`src/rtl/baud_pkg.sv`:
```
// Shared types and defaults for the UART baud tick scheduler.
package baud_pkg;

  localparam int unsigned DIV_W_DEF       = 16;
  localparam int unsigned OSR_DEF         = 16;
  localparam int unsigned DEFAULT_DIV_DEF = 651;
  localparam int unsigned MIN_DIV         = 2;

  typedef enum logic {
    IDLE = 1'b0,
    RUN  = 1'b1
  } state_t;

endpackage

```
`src/rtl/mod_counter.sv`:
```
// Modulo counter: counts 0..limit on inc, wrap flags the terminal increment.
module mod_counter #(
  parameter int unsigned W = 16
) (
  input  logic         clk,
  input  logic         rst_n,
  input  logic         clr,
  input  logic         inc,
  input  logic [W-1:0] limit,
  output logic [W-1:0] count,
  output logic         wrap
);

  assign wrap = inc && (count == limit);

  always_ff @(posedge clk or negedge rst_n) begin
    if (!rst_n) begin
      count <= '0;
    end else if (clr) begin
      count <= '0;
    end else if (inc) begin
      count <= wrap ? '0 : count + W'(1);
    end
  end

endmodule

```
`src/rtl/baud_tick_ctrl.sv`:
```
// Programmable baud tick scheduler: shared prescaler feeding oversample and bit strobes,
// with divisor changes deferred to bit boundaries while running.
module baud_tick_ctrl
  import baud_pkg::*;
#(
  parameter int unsigned DIV_W       = DIV_W_DEF,
  parameter int unsigned OSR         = OSR_DEF,
  parameter int unsigned DEFAULT_DIV = DEFAULT_DIV_DEF
) (
  input  logic             inp_clk,
  input  logic             rst_n,
  input  logic             en,
  input  logic             sync,
  input  logic [DIV_W-1:0] cfg_div,
  input  logic             cfg_valid,
  output logic             cfg_ready,
  output logic             cfg_err,
  output logic             rx_tick,
  output logic             tx_tick,
  output logic [DIV_W-1:0] cur_div,
  output logic             running
);

  localparam int unsigned OS_W = (OSR > 2) ? $clog2(OSR) : 1;

  state_t             state;
  state_t             state_nx;
  logic               pend;
  logic               pend_nx;
  logic [DIV_W-1:0]   pend_div;
  logic [DIV_W-1:0]   pend_div_nx;
  logic [DIV_W-1:0]   cur_div_nx;
  logic               rx_nx;
  logic               tx_nx;
  logic               err_nx;
  logic               ready_nx;

  logic               live;
  logic               hs;
  logic               bad;
  logic               cnt_clr;
  logic [DIV_W-1:0]   pre_limit;
  logic [DIV_W-1:0]   pre_cnt;
  logic               pre_wrap;
  logic [OS_W-1:0]    os_cnt;
  logic               os_wrap;

  // Counts are only observed through the wrap flags.
  logic               unused_cnt;
  assign unused_cnt = ^{pre_cnt, os_cnt};

  assign live      = (state == RUN) && en;
  assign hs        = cfg_valid && cfg_ready;
  assign bad       = cfg_div < DIV_W'(MIN_DIV);
  assign cnt_clr   = !live || sync;
  assign pre_limit = cur_div - DIV_W'(1);

  mod_counter #(.W(DIV_W)) u_pre (
    .clk   (inp_clk),
    .rst_n (rst_n),
    .clr   (cnt_clr),
    .inc   (state == RUN),
    .limit (pre_limit),
    .count (pre_cnt),
    .wrap  (pre_wrap)
  );

  mod_counter #(.W(OS_W)) u_os (
    .clk   (inp_clk),
    .rst_n (rst_n),
    .clr   (cnt_clr),
    .inc   (pre_wrap),
    .limit (OS_W'(OSR - 1)),
    .count (os_cnt),
    .wrap  (os_wrap)
  );

  always_ff @(posedge inp_clk or negedge rst_n) begin
    if (!rst_n) begin
      state     <= IDLE;
      rx_tick   <= 1'b0;
      tx_tick   <= 1'b0;
      cfg_err   <= 1'b0;
      cfg_ready <= 1'b1;
      running   <= 1'b0;
      cur_div   <= DIV_W'(DEFAULT_DIV);
      pend      <= 1'b0;
      pend_div  <= '0;
    end else begin
      state     <= state_nx;
      rx_tick   <= rx_nx;
      tx_tick   <= tx_nx;
      cfg_err   <= err_nx;
      cfg_ready <= ready_nx;
      running   <= (state_nx == RUN);
      cur_div   <= cur_div_nx;
      pend      <= pend_nx;
      pend_div  <= pend_div_nx;
    end
  end

  always_comb begin
    state_nx    = state;
    rx_nx       = 1'b0;
    tx_nx       = 1'b0;
    err_nx      = hs && bad;
    ready_nx    = cfg_ready;
    cur_div_nx  = cur_div;
    pend_nx     = pend;
    pend_div_nx = pend_div;

    unique case (state)
      IDLE: if (en)  state_nx = RUN;
      RUN:  if (!en) state_nx = IDLE;
    endcase

    // sync beats a coincident wrap: no strobe, no pending apply.
    if (live && !sync && pre_wrap) begin
      rx_nx = 1'b1;
      tx_nx = os_wrap;
    end

    if (!live) begin
      if (pend) begin
        cur_div_nx = pend_div;
        pend_nx    = 1'b0;
        ready_nx   = 1'b1;
      end
      if (hs && !bad) cur_div_nx = cfg_div;
    end else begin
      if (tx_nx && pend) begin
        cur_div_nx = pend_div;
        pend_nx    = 1'b0;
        ready_nx   = 1'b1;
      end
      if (hs && !bad) begin
        pend_nx     = 1'b1;
        pend_div_nx = cfg_div;
        ready_nx    = 1'b0;
      end
    end
  end

endmodule

```
`config.mk`:
```
export PLATFORM = asap7
export DESIGN_NAME = baud_tick_ctrl
export DESIGN_NICKNAME = d
export VERILOG_FILES = /design/src/rtl/baud_pkg.sv /design/src/rtl/mod_counter.sv /design/src/rtl/baud_tick_ctrl.sv
export SDC_FILE = /design/constraint.sdc
export NUM_CORES = 1
export LEC_CHECK = 0
export BUFFER_PORTS_ARGS = -buffer_cell BUFx2_ASAP7_75t_R
export CORE_MARGIN = 2.5
export CORE_UTILIZATION = 60
export CORNER = BC
export CTS_CLUSTER_SIZE = 20
export DETAILED_ROUTE_END_ITERATION = 6
export GPL_TIMING_DRIVEN = 0
export PLACE_DENSITY = 0.88
export SLEW_MARGIN = 20
export SYNTH_ARGS = -nofsm -noshare
export SYNTH_HDL_FRONTEND = slang
export SYNTH_HIERARCHICAL = 1
export SYNTH_MINIMUM_KEEP_SIZE = 0
export SYNTH_SLANG_ARGS = --single-unit
```
`constraint.sdc`:
```
# times in ps, capacitances in fF
create_clock -name inp_clk -period 580 [get_ports inp_clk]
set_clock_uncertainty 5 [all_clocks]
set_input_delay 58 -clock inp_clk [delete_from_list [all_inputs] [get_ports inp_clk]]
set_output_delay 58 -clock inp_clk [all_outputs]
set_load 2 [all_outputs]
```
==> results.toml <==
[finish]
finalNonFillerCells = 572
antenna_cells = 0
final_nets = 521
drive_gt1_share_pct = 35.91
syn2layout_area_growth_pct = 18.07

[global_route]
gr-usage-all-layers_pct = 6.306
overflow = 0
grt_pass1_vias = 3583
grt_pass1_wl_um = 1741
grt_max_degree = 59

[place]
dp.cells = 552
place.gp.congestion = 0.5448
io_buffers = 41
dp_hpwl_um = 812.9

[clock_tree]
cts_buffers = 9
clk_pin_slew_ps = 22
cts_tree = "built"
clockBufferDepth = 2
cts_sinks = 58
cts-htree-levels = 3
clock_latency_ps = 45
clock_tree.root_cell = "BUFx2"

[synthesis]
yosys_warnings = 34
syn_area_per_cell_um2 = 0.1406
synth_cells = 381
syn_area_um2 = 53.58

[die]
num_rows = 34
dieWidth_um = 14.45
die_h_um = 14.45
io_pins = 42
core_region_area_um2 = 86.26
die-area_um2 = 208.8
initial_core_util_pct = 62.12

[detailed_routing]
vias = 3870
wl_m2_um = 346
drt-initial-drc-count = 81
ant_nets = 0
routed.top_layer = "M5"
via_per_inst = 6.766
routedWlPerCell_um = 1.885
drc = 0
drt-total-wl_um = 1078
first_pass_iters = 2
wl_m3_um = 543
wl_m4_um = 159

[timing]
slew_viol_final = 0
period_share_pct = 98.06
max_freq_mhz = 1758
hold_viol_final = 0
max_slew.worst_pin.slew_ps = 198.3
setup_viol = 0
relSlewSlack_pct = 38.03
whs_ps = 8.848
period_needed_ps = 568.8
grt_setup_unrepaired = "no"
tns_ps = 0

[hold_path]
min_path_cells = 1
hold_path.class = "in2reg"

[worst_setup_path]
cp.required_ps = 606
worst-path-max-fanout = 10
cp.arrival_ps = 595
path_class = "reg2reg"
critPathCaptureType = "register"
critPathLaunchType = "register"
rr_worst_depth = 22

[pwr]
vdd_drop_max_uv = 2954
p_leak_nw = 33.93
p_per_area_nw_per_um2 = 7802

[run_status]
status = "finished, final reports clean"

[flow_run]
drv_cap = 0
==> flip-flops by register name (all words and copies together) (netlist names) <==
signal / cells
rx_tick: 1
pend_div: 16
tx_tick: 1
u_pre/count: 16
cfg_ready: 1
state: 1
cur_div: 16
cfg_err: 1
u_os/count: 4
pend: 1
==> stage by stage <==
step                      cell area, um2  total power [mW]  setup slack [ps]  utilization [%]
final                              63.26            0.4936             11.24            73.34
after global routing               63.26            0.5101             2.381            73.34
after CTS                          63.04            0.4906             1.485            73.09
after detailed placement           61.27            0.3784            -6.848            71.03
after global placement             61.27            0.3757            -3.133            71.03
after floorplan                    56.29            0.3357             26.02                -
==> worst max-delay path, cell delays in order, from the launching register on <==
cell         delay, ps
DFFASRHQNx1         48
AND4x2              33
AND4x2              31
AND2x4              17
AND4x2              32
AND3x1              21
XNOR2x2             30
XNOR2x1             16
OR5x1               33
OR4x1               31
OR3x1               32
INVx2               14
BUFx6f              17
OA21x2              16
AND4x2              34
NAND2x2              9
INVx1                9
AND4x1              24
NOR2x1              15
AO21x1              19
BUFx2               24
BUFx4f              24
AOI21x1             11
==> metal layers <==
| metal | GRT usage [%] | up-vias |
|---|---|---|
| M1 | - | 1454 |
| M2 | 13.39 | 2111 |
| M3 | 12.71 | 269 |
| M4 | 3.105 | 36 |
| M5 | 1.505 | 0 |
| M6 | 0 | 0 |
| M7 | 0 | - |
==> final cells by class <==
cell class | count | area (um2)
multi-input combinational | 244 | 26.84
fill | 444 | 22.99
sequential | 58 | 21.99
timing repair buffer | 46 | 3.426
tie | 65 | 2.843
buffer | 23 | 2.333
inverter | 53 | 2.333
tap | 68 | 1.983
clock buffer | 14 | 1.443
clock inverter | 1 | 0.07290
==> path summary, 6_finish.rpt <==
path / start / end / slack (ps)
worst max-delay path: cur_div[2] / cur_div[6] / 11
worst min-delay path: en / state / 9
worst max register to register: cur_div[2] / cur_div[6] / 11
worst min register to register: cfg_ready / cfg_ready / 38
max in group asynchronous: rst_n / cur_div[3] / 445
min in group asynchronous: rst_n / cur_div[11] / 44
==> where the power goes <==
part	internal (mW)	switching (mW)	leakage (nW)	total, mW
combinational	0.105	0.0897	26.2	0.194
clock	0.0565	0.0542	1.14	0.111
sequential	0.158	0.0307	6.59	0.188
total	0.319	0.175	33.9	0.494
==> cell usage in the layout (no fill, tap or decap), drive strengths merged, types with 14 or more instances in the layout <==
cell type   n
AND3       17
AND4       14
AOI21      17
BUF        83
DFFASRHQN  58
INV        54
NAND2      38
OA21       21
OA211      17
OR3        15
OR4        16
TIEHI      65
XNOR2      30
==> timing repair <==
action / CTS / global route
setup buffers: 3 / 2
cloned: 0 / 0
gates resized for setup: 0 / 2
setup endpoints to repair: 10 / 10
hold buffers: 0 / 0
No activity file was read; power rests on OpenSTA's default activity.
